### src/rtl/sseg_scan_capture.sv
// Passive read-back monitor for a multiplexed 4-digit active-low 7-segment bus.
// Optional scan-order checker is built only when SSEG_CAP_ORDER_CHECK_EN is defined.
module sseg_scan_capture #(
    parameter int unsigned SETTLE_CYCLES = 4,
    parameter int unsigned TIMEOUT_W     = 24
) (
    input  logic        clk,
    input  logic        reset,
    input  logic [3:0]  an,
    input  logic [7:0]  sseg,
    output logic [15:0] digits,
    output logic [3:0]  dp,
    output logic [3:0]  code_ok,
    output logic        frame_done,
    output logic        changed,
    output logic        stale,
    output logic        order_err
);

    localparam logic [7:0]           SETTLE = 8'(SETTLE_CYCLES);
    localparam logic [TIMEOUT_W-1:0] WD_MAX = '1;

    logic [11:0]          samp_q, samp_d;
    logic [7:0]           cnt_q, cnt_d;
    logic [15:0]          sh_dig_q, sh_dig_d;
    logic [3:0]           sh_dp_q, sh_dp_d;
    logic [3:0]           sh_ok_q, sh_ok_d;
    logic [3:0]           seen_q, seen_d;
    logic [15:0]          digits_q, digits_d;
    logic [3:0]           dp_q, dp_d;
    logic [3:0]           code_ok_q, code_ok_d;
    logic                 frame_done_q, frame_done_d;
    logic                 changed_q, changed_d;
    logic                 first_q, first_d;
    logic [TIMEOUT_W-1:0] wd_q, wd_d;
    logic                 stale_q, stale_d;

    logic                 match;
    logic                 slot_vld;
    logic [1:0]           slot;
    logic                 cap;
    logic                 publish;
    logic [3:0]           nib;
    logic                 ok;

    always_comb begin
        slot     = 2'd0;
        slot_vld = 1'b0;
        case (an)
            4'b1110: begin slot = 2'd0; slot_vld = 1'b1; end
            4'b1101: begin slot = 2'd1; slot_vld = 1'b1; end
            4'b1011: begin slot = 2'd2; slot_vld = 1'b1; end
            4'b0111: begin slot = 2'd3; slot_vld = 1'b1; end
            default: begin slot = 2'd0; slot_vld = 1'b0; end
        endcase
    end

    always_comb begin
        nib = 4'h0;
        ok  = 1'b1;
        case (sseg[6:0])
            7'h40: nib = 4'h0;
            7'h79: nib = 4'h1;
            7'h24: nib = 4'h2;
            7'h30: nib = 4'h3;
            7'h19: nib = 4'h4;
            7'h12: nib = 4'h5;
            7'h02: nib = 4'h6;
            7'h78: nib = 4'h7;
            7'h00: nib = 4'h8;
            7'h10: nib = 4'h9;
            7'h08: nib = 4'hA;
            7'h03: nib = 4'hB;
            7'h46: nib = 4'hC;
            7'h21: nib = 4'hD;
            7'h06: nib = 4'hE;
            7'h0E: nib = 4'hF;
            default: begin nib = 4'h0; ok = 1'b0; end
        endcase
    end

    always_comb begin
        samp_d = {an, sseg};
        match  = ({an, sseg} == samp_q);
        cnt_d  = 8'd0;
        if (match) begin
            cnt_d = (cnt_q == SETTLE) ? SETTLE : cnt_q + 8'd1;
        end
        // Exactly one capture per stable interval: only the step into SETTLE counts.
        cap     = match && (cnt_q == SETTLE - 8'd1) && slot_vld;
        publish = (seen_q == 4'hF);

        sh_dig_d = sh_dig_q;
        sh_dp_d  = sh_dp_q;
        sh_ok_d  = sh_ok_q;
        seen_d   = publish ? 4'h0 : seen_q;
        if (cap) begin
            sh_dig_d[{slot, 2'b00} +: 4] = nib;
            sh_dp_d[slot]                = ~sseg[7];
            sh_ok_d[slot]                = ok;
            seen_d[slot]                 = 1'b1;
        end

        digits_d     = digits_q;
        dp_d         = dp_q;
        code_ok_d    = code_ok_q;
        frame_done_d = publish;
        changed_d    = 1'b0;
        first_d      = first_q;
        if (publish) begin
            digits_d  = sh_dig_q;
            dp_d      = sh_dp_q;
            code_ok_d = sh_ok_q;
            changed_d = first_q || ({sh_dig_q, sh_dp_q, sh_ok_q} != {digits_q, dp_q, code_ok_q});
            first_d   = 1'b0;
        end

        if (cap) begin
            wd_d = '0;
        end else if (wd_q == WD_MAX) begin
            wd_d = wd_q;
        end else begin
            wd_d = wd_q + 1'b1;
        end

        stale_d = stale_q;
        if (publish) begin
            stale_d = 1'b0;
        end else if (wd_d == WD_MAX) begin
            stale_d = 1'b1;
        end
    end

    always_ff @(posedge clk) begin
        if (reset) begin
            samp_q       <= 12'hFFF;
            cnt_q        <= 8'd0;
            sh_dig_q     <= 16'h0;
            sh_dp_q      <= 4'h0;
            sh_ok_q      <= 4'h0;
            seen_q       <= 4'h0;
            digits_q     <= 16'h0;
            dp_q         <= 4'h0;
            code_ok_q    <= 4'h0;
            frame_done_q <= 1'b0;
            changed_q    <= 1'b0;
            first_q      <= 1'b1;
            wd_q         <= '0;
            stale_q      <= 1'b0;
        end else begin
            samp_q       <= samp_d;
            cnt_q        <= cnt_d;
            sh_dig_q     <= sh_dig_d;
            sh_dp_q      <= sh_dp_d;
            sh_ok_q      <= sh_ok_d;
            seen_q       <= seen_d;
            digits_q     <= digits_d;
            dp_q         <= dp_d;
            code_ok_q    <= code_ok_d;
            frame_done_q <= frame_done_d;
            changed_q    <= changed_d;
            first_q      <= first_d;
            wd_q         <= wd_d;
            stale_q      <= stale_d;
        end
    end

    assign digits     = digits_q;
    assign dp         = dp_q;
    assign code_ok    = code_ok_q;
    assign frame_done = frame_done_q;
    assign changed    = changed_q;
    assign stale      = stale_q;

`ifdef SSEG_CAP_ORDER_CHECK_EN
    logic [1:0] last_slot_q, last_slot_d;
    logic [1:0] next_slot;
    logic       have_last_q, have_last_d;
    logic       order_err_q, order_err_d;

    // Expected scan is rotate-left on the anodes, i.e. slot index ascending mod 4.
    always_comb begin
        next_slot   = last_slot_q + 2'd1;
        last_slot_d = last_slot_q;
        have_last_d = have_last_q;
        order_err_d = order_err_q;
        if (cap) begin
            if (have_last_q && (slot != next_slot)) begin
                order_err_d = 1'b1;
            end
            last_slot_d = slot;
            have_last_d = 1'b1;
        end
    end

    always_ff @(posedge clk) begin
        if (reset) begin
            last_slot_q <= 2'd0;
            have_last_q <= 1'b0;
            order_err_q <= 1'b0;
        end else begin
            last_slot_q <= last_slot_d;
            have_last_q <= have_last_d;
            order_err_q <= order_err_d;
        end
    end

    assign order_err = order_err_q;
`else
    assign order_err = 1'b0;
`endif

endmodule

### config.mk
export PLATFORM = ihp-sg13g2
export DESIGN_NAME = sseg_scan_capture
export DESIGN_NICKNAME = d
export VERILOG_FILES = /design/src/rtl/sseg_scan_capture.sv
export SDC_FILE = /design/constraint.sdc
export NUM_CORES = 1
export LEC_CHECK = 0
export ABC_AREA = 1
export ABC_CLOCK_PERIOD_IN_PS = 3290
export BUFFER_PORTS_ARGS = -buffer_cell sg13g2_buf_2
export CAP_MARGIN = 10
export CORE_ASPECT_RATIO = 1.75
export CORE_UTILIZATION = 50
export CTS_CLUSTER_SIZE = 6
export DETAILED_ROUTE_END_ITERATION = 6
export GPL_TIMING_DRIVEN = 0
export PLACE_DENSITY = 0.74
export SLEW_MARGIN = 0
export SYNTH_ARGS = -nofsm -noshare
export SYNTH_HDL_FRONTEND = slang
export SYNTH_SLANG_ARGS = --single-unit
export TNS_END_PERCENT = 5
### constraint.sdc
create_clock -name clk -period 3.29 [get_ports clk]
set_input_delay 0.329 -clock clk [delete_from_list [all_inputs] [get_ports clk]]
set_output_delay 0.329 -clock clk [all_outputs]
set_load 0.005 [all_outputs]
[Yosys cells after proc, flatten, opt, wreduce, memory -nomap -nowiden]
Index checks and enable logic that the tools add are counted.
Storage, ports and cells
  bits in registers: 100
  input bits: 14
  output and inout bits: 28
  logic and storage cells: 77
Cells by class
  $add $sub $neg: 3
  $lt $le $gt $ge: 2
  equality and inequality tests: 26
  shift operators: 2
  mux-type cells: 14
  bitwise operators: 4
  reductions and logical operators: 11
Operators with widths (count)
  4-bit one-hot mux with 15 select lines: 1
  24-bit equality test (second input constant): 2
  24-bit two-way mux: 2
  7-bit equality test (second input constant): 4
  24-bit by 1-bit adder with 24-bit output (second input constant): 1
  24-bit != test: 1
  7-bit by 5-bit equality test with 1-bit output (second input constant): 3
  7-bit by 6-bit equality test with 1-bit output (second input constant): 3
  16-bit bitwise mux: 1
  4-bit equality test (second input constant): 4
  16-bit OR reduction: 1
  4-bit by 6-bit variable shift with 16-bit output (first input constant): 1
  4-bit by 6-bit indexed part select with 16-bit output: 1
  7-bit by 2-bit equality test with 1-bit output (second input constant): 2
  7-bit by 4-bit equality test with 1-bit output (second input constant): 2
  12-bit equality test: 1
  8-bit by 1-bit adder with 8-bit output (second input constant): 1
  4-bit bitwise mux: 2
  8-bit by 2-bit equality test with 1-bit output (second input constant): 1
  8-bit by 3-bit equality test with 1-bit output (second input constant): 1
  4-bit two-way mux: 2
  7-bit by 3-bit equality test with 1-bit output (second input constant): 1
  7-bit zero test: 1
  4-bit negator with 6-bit output: 1
  other kinds (14): 22

[Depth between registers and ports, before layout]
Gate-level depths: netlist (run 1).
  depth after elaboration: 8
  mapped depth: 16

[Worst setup path after synthesis (run 1)]
No wires, ideal clock.
  path type: reg-to-reg
  start: register wd_q[0]
  end: register stale_q, in the netlist stale
  setup time: 0.120 ns
  arrival: 1.705 ns
  data required time: 3.170 ns
  setup slack: 1.465 ns
  cell stages (with the launch flop): 16
  path buffers: 1
  clock period less this slack: 1.825 ns
  path through: dfrbpq_1 > nand2_2 > nor3_2 > nand4_1 > nor3_2 > nand4_1 > nor3_2 > nand3_1 > buf_4 > nand2_2 > nand2_2 > nor2b_2 > nand2_2 > nor2_2 > nand3_1 > a21oi_2
On the way
  cells in the longest elaborated chain, start to end: 4
  elaborated cells on any way between the ends: 5
  classes of those cells: add/sub (1); eq/ne (2); mux (2)
Ends and longest elaborated chain
  from (decl): line 35  | logic [TIMEOUT_W-1:0] wd_q, wd_d;
  from (signal assigned): line 163  | wd_q <= wd_d;
  24-bit by 1-bit adder with 24-bit output / 24-bit equality test (equally long branches): line 123, 120
  24-bit two-way mux (*): line 120  | end else if (wd_q == WD_MAX) begin
  24-bit two-way mux (*): line 118  | if (cap) begin
  24-bit equality test (*): line 129  | end else if (wd_d == WD_MAX) begin
  to (signal assigned): line 164  | stale_q <= stale_d;
  to (decl): line 36  | logic stale_q, stale_d;
Mark *: on every way between the ends. The rest lies on a longest branch, timed or not.
A chain may end at the register's enable or synchronous reset.

[Final worst setup path (run 1)]
Ends and elaborated chain as after synthesis.

==> qor.csv, run 1 <==
metric,value,unit
Core Region,0.01816,mm^2
Worst-Margin Slew,0.4368,ns
CP Data Required Time,3.47,ns
Boundary Pins,42,
Ys Warns,1,
total track usage,8.403,%
CP peak stage delay,0.36,ns
Post-CTS Hold Fix Bufs,0,
WS Path Type,register to register,
Vias/cell,5.611,
Initial Util,50.93,%
CTS tree,done,
Initial DRC Count,266,
Layout fillers,991,
Worst Hold Slack,0.1697,ns
WL Metal3,5.759,mm
Final setup viols,0,
share of the yosys chip area belonging to registers,52.95,%
antenna violations before repair,0,
GPL Wtd Cong,0.5157,
clk buf depth,2,
Die ar.,0.02962,mm^2
family with the most delay on the worst path,simple AND/OR/NAND/NOR gates,
post-route insts no fill,789,
post-placement cell count,760,
drt drc,0,
Post-Syn Area per Cell,15.22,um^2
Final #Nets,793,
row count,47,
Die X-Extent,137.8,um
slowest CP cell,nand4_1,
area grow syn2layout,21.44,%
H-tree Lvls,4,
chip height,214.9,um
Final Cycle Share,76.86,%
Hold Path Class,input port to register,
simple-gate share of the synthesized area,21.30,%
vias in the first global route,4215,
Compound-Gate Fraction of Synth Area,12.41,%
largest family of logic cells by synthesized area,simple AND/OR/NAND/NOR gates,
share of cells above drive strength 1,9.632,%
clock skew,0.007898,ns
P per Cell Area,251.4,mW/mm^2
number of synthesized register bits,100,
Mapped Cells,608,
RSZ-0062 raised after global routing,no,
final hold viol count,0,
wl on Metal2,9.931,mm
port bufs,36,
Final min period,2.529,ns
outcome,"finished, violations left",
Unique masters post-synth,32,
reg2reg setup slack,0.76,ns
worst-path cell chain,nand2_2 > nor3_2 > nand4_1 > nor4_2 > nand2_2 > nor2_2 > nand4_1 > buf_4 > buf_1 > nand2_1 > nand2_1 > nor2_2 > nand2_2 > nor2_2 > nand3_1 > a21oi_2,
clock-pin slew on the worst setup and hold paths,0.03,ns
Slew headroom,82.58,%
clock sinks,100,
maximum fanout along the worst path,8,
first-pass GRT wire length,27.37,mm
WP buf/inv,2,
Crit path depth,16,
worst skew pair latency,0.30,ns
LEAKAGE,484.0,nW
DR WL/cell,22.04,um
crit path capture type,register,
n_diodes,0,
XOR/XNOR Fraction of Synth Area,5.491,%
Fmax,395.5,MHz
Tap Cells,0,
hpwl dp,14.30,mm
Max-cap violations,0,
peak supply drop,0.004528,V
routed wire length,17.39,mm
top_reg_cell synth,dfrbpq_1,
Metal4 wire len,1.634,mm
CP startpoint kind,register,
Pre-antenna DRT Iters,4,
max-fanout violation count,1,
Reg2Reg Depth,16,
setup TNS,0,ns
root buffer cell,buf_8,
Num CTS Buffers,17,
worst hold path cell count,2,
mapped cell area,0.009252,mm^2
failing checks,max-fanout violations,
GRT overflow,0,
largest net degree at the start of global routing,17,
post-route ant nets,0,
post-synthesis mux area share,0,%
Setup Buffers After CTS,0,
CP arrival,2.71,ns
pins over their slew limit,0,
vias post-DR,4427,
# resized after CTS,0,
## sequential cells by signal (all words and copies together) (netlist names), 4 cells and up
signal and flops:
wd_q 24, dp 4, seen_q 4, code_ok 4, sh_dp_q 4, sh_ok_q 4
cnt_q 8, digits 16, sh_dig_q 16, samp_q 12
## metal layers
layer | part of all wire [%] | up-vias | GRT usage (%)
Metal1 | - | 2311 | -
Metal2 | 57 | 1939 | 24.78
Metal3 | 33 | 171 | 9.633
Metal4 | 9.4 | 6 | 1.638
Metal5 | 0.37 | - | 0
## cells in the final DEF (no fill, tap or decap), drive strengths merged
cell and instances:
a21o 2, nand2b 9, nand2 95, tiehi 100, nor4 13, a21oi 55, nand3b 1, and3 2
buf 95, nor2b 6, xor2 11, nor2 48, tielo 1, or2 1, nor3 21, a22oi 6
dfrbpq 100, inv 105, xnor2 24, o21ai 61, or3 1, nand4 14, or4 1, nand3 17
## area by class of cell
type	instances	area [um^2]	share of cell area [%]
clock inverter	12	65.32	0.5814
timing repair buffer	53	450.0	4.005
buffer	25	203.2	1.809
clock buffer	17	749.3	6.670
inverter	93	508.0	4.522
multi-input combinational	388	3627	32.28
tie	101	733.0	6.525
sequential	100	4899	43.60
## worst reg2reg max path: cells and delay by family (launching register included)
| family | cells | stage delay, ns |
|---|---|---|
| compound gates | 1 | 0.08 |
| buf+inv | 2 | 0.28 |
| flops | 1 | 0.22 |
| simple gates | 13 | 1.84 |
## cells by family after synthesis
logic type / count (synthesis)
other cells: 2
xor+xnor: 35
flops: 100
simple gates: 229
buf+inv: 118
compound gates: 124
## power breakdown
group / total [mW] / switching (mW) / internal (mW)
Sequential: 1.65 / 0.00333 / 1.64
Combinational: 0.0751 / 0.0537 / 0.0214
Clock: 1.10 / 0.363 / 0.739
Total: 2.82 / 0.420 / 2.40
## worst paths after layout
kind / end / start
max: stale$_SDFFE_PP0P_ / wd_q[0]$_SDFF_PP0_
max reg2reg: stale$_SDFFE_PP0P_ / wd_q[0]$_SDFF_PP0_
min reg2reg: cnt_q[0]$_SDFF_PP0_ / cnt_q[0]$_SDFF_PP0_
min: seen_q[1]$_SDFF_PP0_ / reset
## metrics by stage
| stage | power (mW) | setup slack (ns) | area [um^2] | utilization, % |
|---|---|---|---|---|
| after detailed placement | 1.734 | 0.8444 | 10420 | 57.37 |
| after global placement | 1.729 | 0.9809 | 10300 | 56.69 |
| after global routing | 2.900 | 0.6258 | 11230 | 61.85 |
| after CTS | 2.841 | 0.7839 | 11230 | 61.85 |
| final | 2.824 | 0.7613 | 11230 | 61.85 |
| after floorplan | 1.711 | 1.465 | 9970 | - |
## Yosys cell counts (6+ instances only)
library cell	instances	share of area (%)
nand2_1	85	6.7
buf_1	22	1.7
nand2b_1	9	0.88
xnor2_1	24	3.8
nor3_1	18	1.8
xor2_1	11	1.7
nor2_1	45	3.5
nand3_1	17	1.7
o21ai_1	61	6.0
a22oi_1	6	0.70
nand2_2	10	1.2
dfrbpq_1	100	53
inv_1	92	5.4
nand4_1	14	1.6
a21oi_1	54	5.3
nor4_1	12	1.4
No activity file was read; power rests on OpenSTA's default activity.
==> run 2, diff against run 1 <==
--- a/config.mk
+++ b/config.mk
@@ -6,7 +6,7 @@
 export NUM_CORES = 1
 export LEC_CHECK = 0
 export ABC_AREA = 1
-export ABC_CLOCK_PERIOD_IN_PS = 3290
+export ABC_CLOCK_PERIOD_IN_PS = 2300
 export BUFFER_PORTS_ARGS = -buffer_cell sg13g2_buf_2
 export CAP_MARGIN = 10
 export CORE_ASPECT_RATIO = 1.75
@@ -14,7 +14,7 @@
 export CTS_CLUSTER_SIZE = 6
 export DETAILED_ROUTE_END_ITERATION = 6
 export GPL_TIMING_DRIVEN = 0
-export PLACE_DENSITY = 0.74
+export PLACE_DENSITY = 0.77
 export SLEW_MARGIN = 0
 export SYNTH_ARGS = -nofsm -noshare
 export SYNTH_HDL_FRONTEND = slang
==> constraint.sdc (replaced) <==
create_clock -name clk -period 2.3 [get_ports clk]
set_input_delay 0.23 -clock clk [delete_from_list [all_inputs] [get_ports clk]]
set_output_delay 0.23 -clock clk [all_outputs]
set_load 0.005 [all_outputs]
==> qor.csv, run 2 (synthesized netlist as in run 1, its figures left out) <==
metric,value,unit
first-pass GRT wire length,28.12,mm
n_diodes,0,
Hold Path Class,input port to register,
Max-cap violations,0,
"commonest non-fill, non-tap cell in the layout",inv_1,
Boundary Pins,42,
Fmax,457.3,MHz
sw frac,14.93,%
setup TNS,0,ns
Final Cycle Share,95.09,%
WS Path Type,register to register,
GPL Wtd Cong,0.5192,
H-tree Lvls,4,
drt drc,0,
vias in the first global route,4351,
clock skew,0.009439,ns
Num CTS Buffers,17,
Die X-Extent,137.8,um
pins over their slew limit,0,
hpwl dp,14.48,mm
most frequent cells in the layout,"104 x inv_1, 100 x tiehi, 99 x dfrbpq_1",
P per Cell Area,356.5,mW/mm^2
Int Power,3.438,mW
largest net degree at the start of global routing,17,
Largest register FFs,24,
clock sinks,100,
Slew headroom,82.92,%
port bufs,36,
LEAKAGE,483.7,nW
WHS Endpoint,seen_q[0]$_SDFF_PP0_,
CTS tree,done,
maximum fanout along the worst path,8,
worst-path cell chain,nand2_2 > nor3_2 > nand4_1 > buf_1 > nor4_2 > nand2_2 > nor2_2 > nand4_1 > buf_4 > buf_2 > nand2_1 > nand2_1 > nor2_2 > nand2_2 > nor2_2 > nand3_1 > a21oi_2,
worst hold path cell count,2,
r2r endpoint,stale$_SDFFE_PP0P_,
Die ar.,0.02962,mm^2
Comb power frac,2.7,%
reg2reg setup slack,0.11,ns
fin util,62.42,%
area grow syn2layout,22.55,%
Vias/cell,5.673,
clock-pin slew on the worst setup and hold paths,0.03,ns
reg2reg start,wd_q[0]$_SDFF_PP0_,
Pre-antenna DRT Iters,4,
CP Data Required Time,2.48,ns
worst skew pair latency,0.30,ns
family with the most delay on the worst path,simple AND/OR/NAND/NOR gates,
Worst-Margin Slew,0.4282,ns
clock share of power,39.0,%
CP arrival,2.36,ns
clk buf depth,2,
Seq pwr share,58.3,%
antenna violations before repair,0,
Reg2Reg Depth,17,
Tap Cells,0,
chip height,214.9,um
vias post-DR,4538,
Largest Register,wd_q,
share of cells above drive strength 1,10.13,%
Final setup viols,0,
Final min period,2.187,ns
Post-CTS Hold Fix Bufs,0,
Initial Util,50.93,%
Initial DRC Count,346,
CP peak stage delay,0.21,ns
HP Start,reset,
row count,47,
routed wire length,18.01,mm
DR WL/cell,22.52,um
Final #Nets,804,
Core Region,0.01816,mm^2
CP startpoint kind,register,
failing checks,max-fanout violations,
GRT overflow,0,
outcome,"finished, violations left",
Switching Power,603.3,uW
WP buf/inv,3,
final hold viol count,0,
max-fanout violation count,1,
root buffer cell,buf_8,
RSZ-0062 raised after global routing,no,
crit path capture type,register,
post-route ant nets,0,
peak supply drop,0.006373,V
Worst Hold Slack,0.08304,ns
total track usage,8.659,%
slowest CP cell,dfrbpq_2,
run 2: changes by cell type in the layout (fill, tap and decap cells not counted):
cell      previous run  this run
buf_8                1         2
dfrbpq_2             0         1
dfrbpq_1           100        99
buf_1               39        46
buf_2               36        39
run 2: per-layer routing:
metal / vias up / track usage, % / wire length (um)
Metal1: 2336 / - / -
Metal2: 1995 / 26.41 / 10620
Metal3: 207 / 9.622 / 5818
Metal4: 0 / 1.220 / 1576
Metal5: - / 0 / 0
run 2: metrics by stage:
step                      power (mW)  area [um^2]  std cells  setup slack, ns
after global routing           4.147        11340        800          0.01063
after CTS                      4.070        11270        794         0.007520
after detailed placement       2.481        10420        760          -0.1388
after global placement         2.472        10300        743          0.02427
final                          4.042        11340        800           0.1130
after floorplan                2.447         9970        707           0.4745
run 2: worst max path at each step:
| stage | startpoint | to | slack, ns | depth (start not counted) |
|---|---|---|---|---|
| detailed placement | wd_q[0]$_SDFF_PP0_ | stale$_SDFFE_PP0P_ | -0.14 | 16 |
| floorplan | wd_q[0]$_SDFF_PP0_ | stale$_SDFFE_PP0P_ | 0.47 | 15 |
| finish | wd_q[0]$_SDFF_PP0_ | stale$_SDFFE_PP0P_ | 0.11 | 17 |
| CTS | wd_q[0]$_SDFF_PP0_ | stale$_SDFFE_PP0P_ | 0.008 | 17 |
| global placement | wd_q[0]$_SDFF_PP0_ | stale$_SDFFE_PP0P_ | 0.02 | 14 |
| global route | wd_q[0]$_SDFF_PP0_ | stale$_SDFFE_PP0P_ | 0.01 | 17 |
run 2: what timing repair did:
item / 4_1_cts / 5_1_grt
endpoints found under the hold margin: 0 / 0
setup buffers: 5 / 6
resized for setup: 0 / 3
gates cloned: 0 / 0
pin swaps: 6 / 8
setup endpoints to repair: 4 / 1
run 2: cell type report:
| type | count | area (um^2) |
|---|---|---|
| fill | 957 | 6826 |
| sequential | 100 | 4901 |
| multi-input combinational | 388 | 3627 |
| clock buffer | 17 | 749.3 |
| tie | 101 | 733.0 |
| timing repair buffer | 64 | 551.6 |
| inverter | 93 | 508.0 |
| buffer | 25 | 203.2 |
| clock inverter | 12 | 65.32 |
run 2: power groups by stage:
stage	clock (mW)	sequential (mW)	combinational, mW
after floorplan	0	2.38	0.0714
after global placement	0	2.38	0.0964
after detailed placement	0	2.38	0.104
after CTS	1.61	2.35	0.104
after global routing	1.67	2.36	0.123
final	1.58	2.36	0.108
==> run 3, diff against run 2 <==
--- a/config.mk
+++ b/config.mk
@@ -6,7 +6,7 @@
 export NUM_CORES = 1
 export LEC_CHECK = 0
 export ABC_AREA = 1
-export ABC_CLOCK_PERIOD_IN_PS = 2300
+export ABC_CLOCK_PERIOD_IN_PS = 2100
 export BUFFER_PORTS_ARGS = -buffer_cell sg13g2_buf_2
 export CAP_MARGIN = 10
 export CORE_ASPECT_RATIO = 1.75
@@ -14,9 +14,10 @@
 export CTS_CLUSTER_SIZE = 6
 export DETAILED_ROUTE_END_ITERATION = 6
 export GPL_TIMING_DRIVEN = 0
-export PLACE_DENSITY = 0.77
+export PLACE_DENSITY = 0.74
+export REMOVE_ABC_BUFFERS = 1
 export SLEW_MARGIN = 0
 export SYNTH_ARGS = -nofsm -noshare
 export SYNTH_HDL_FRONTEND = slang
 export SYNTH_SLANG_ARGS = --single-unit
-export TNS_END_PERCENT = 5
+export TNS_END_PERCENT = 100
==> constraint.sdc (replaced) <==
create_clock -name clk -period 2.1 [get_ports clk]
set_input_delay 0.21 -clock clk [delete_from_list [all_inputs] [get_ports clk]]
set_output_delay 0.21 -clock clk [all_outputs]
set_load 0.005 [all_outputs]
==> qor.csv, run 3 (synthesized netlist as in run 1, its figures left out) <==
metric,value,unit
root buffer cell,buf_8,
DR WL/cell,20.47,um
H-tree Lvls,4,
Final WS setup,0.1492,ns
P per Cell Area,388.6,mW/mm^2
largest net degree at the start of global routing,17,
routed wire length,16.44,mm
CP Data Required Time,2.28,ns
port bufs,40,
clock-pin slew on the worst setup and hold paths,0.03,ns
footprint of the multi-input gates,0.003631,mm^2
clock skew,0.005264,ns
Crit path top cell by count,buf_1,
GPL Wtd Cong,0.5201,
Slew headroom,77.84,%
max-fanout violation count,1,
outcome,"finished, violations left",
fin util,62.57,%
worst-path cell chain,inv_1 > nor3_2 > nand4_1 > buf_4 > nor3_2 > buf_1 > buf_1 > buf_1 > buf_1 > buf_1 > buf_1 > buf_1 > buf_1 > buf_1 > buf_1 > nor2b_1 > a21oi_1 > nor2_1 > nand2_2 > nor2_2 > nand3_1 > a21oi_2,
vias in the first global route,4294,
family with the most delay on the worst path,buffers and inverters,
peak supply drop,0.02062,V
Core Region,0.01816,mm^2
Worst-Margin Slew,0.5557,ns
Layout fillers,917,
Pre-antenna DRT Iters,4,
Hold Path Class,input port to register,
pins over their slew limit,0,
share of cells above drive strength 1,10.71,%
reg2reg setup slack,0.15,ns
CP arrival,2.13,ns
Vias/cell,5.433,
drt drc,0,
placed cell area,0.01033,mm^2
Largest Register,wd_q,
WS Path Type,register to register,
final instance area,0.01137,mm^2
Final setup viols,0,
CP startpoint,wd_q[2]$_SDFF_PP0_,
Die X-Extent,137.8,um
Die ar.,0.02962,mm^2
Final #Nets,807,
"commonest non-fill, non-tap cell in the layout",inv_1,
Largest register FFs,24,
pre-CTS WS,-0.3448,ns
Max-cap violations,0,
crit path capture type,register,
Tap Cells,0,
clock sinks,100,
final hold viol count,0,
antenna violations before repair,0,
Final Cycle Share,92.90,%
first-pass GRT wire length,26.35,mm
hpwl dp,12.59,mm
HP Start,reset,
Fmax,512.6,MHz
slowest CP cell,dfrbpq_1,
worst skew pair latency,0.30,ns
area grow syn2layout,22.85,%
CP peak stage delay,0.19,ns
maximum fanout along the worst path,4,
WP buf/inv,12,
most frequent cells in the layout,"104 x inv_1, 100 x tiehi, 99 x dfrbpq_1",
Post-CTS Hold Fix Bufs,0,
vias post-DR,4363,
n_diodes,0,
FF/Latch Area,0.004901,mm^2
CTS tree,done,
Final min period,1.951,ns
Num CTS Buffers,17,
reg2reg start,wd_q[2]$_SDFF_PP0_,
chip height,214.9,um
failing checks,max-fanout violations,
post-route ant nets,0,
row count,47,
clk buf depth,2,
total track usage,7.807,%
Initial Util,50.93,%
GRT overflow,0,
total chip power,4.416,mW
CP startpoint kind,register,
Initial DRC Count,285,
LEAKAGE,489.8,nW
Boundary Pins,42,
[run 3: metal layers]
| layer | GRT usage, % | up-vias | routed length (um) |
|---|---|---|---|
| Metal1 | - | 2340 | - |
| Metal5 | 0 | - | 0 |
| Metal2 | 21.37 | 1894 | 9073 |
| Metal4 | 0.4978 | 0 | 987 |
| Metal3 | 10.90 | 129 | 6376 |
[run 3: where the power goes]
group          switching (mW)  internal (mW)
Clock                   0.564           1.16
Sequential            0.00512           2.58
Combinational          0.0819         0.0327
[run 3: final cells by class]
class | count | area share (%)
flip-flops and latches | 100 | 43.12
multi-input cells | 388 | 31.94
repair buffers | 92 | 6.849
clock buffers | 17 | 6.593
tie cells | 101 | 6.450
inverters | 93 | 4.470
clock inverters | 12 | 0.5747
[run 3: stage by stage]
stage	hold WS, ns	TNS (ns)	std cells
after floorplan	0.2596	-0.1956	682
after global routing	0.04854	-0.03590	803
after CTS	0.05292	0	786
after detailed placement	0.2789	-0.3448	750
after global placement	0.2724	-6.153	722
final	0.05800	0	803
[run 3: final timing paths]
path / end / depth (start not counted)
setup / recovery: stale$_SDFFE_PP0P_ / 22
hold / removal: seen_q[2]$_SDFF_PP0_ / 2
setup reg to reg: stale$_SDFFE_PP0P_ / 22
hold reg to reg: cnt_q[0]$_SDFF_PP0_ / 1
[run 3: worst register-to-register path, stage by stage, from the launching register on]
cell      delay (ns)
dfrbpq_1        0.19
inv_1           0.06
nor3_2          0.11
nand4_1         0.12
buf_4           0.11
nor3_2          0.15
buf_1           0.11
buf_1           0.06
buf_1           0.06
buf_1           0.06
buf_1           0.06
buf_1           0.07
buf_1           0.07
buf_1           0.08
buf_1           0.07
buf_1           0.07
nor2b_1         0.04
a21oi_1         0.09
nor2_1          0.06
nand2_2         0.04
nor2_2          0.04
nand3_1         0.05
a21oi_2         0.05
[run 3: repair_timing]
| action | CTS | global route |
|---|---|---|
| setup buffers | 7 | 17 |
| hold endpoints to repair | 0 | 0 |
| pin swaps | 4 | 8 |
| setup endpoints to repair | 2 | 1 |
| gates resized for setup | 2 | 6 |
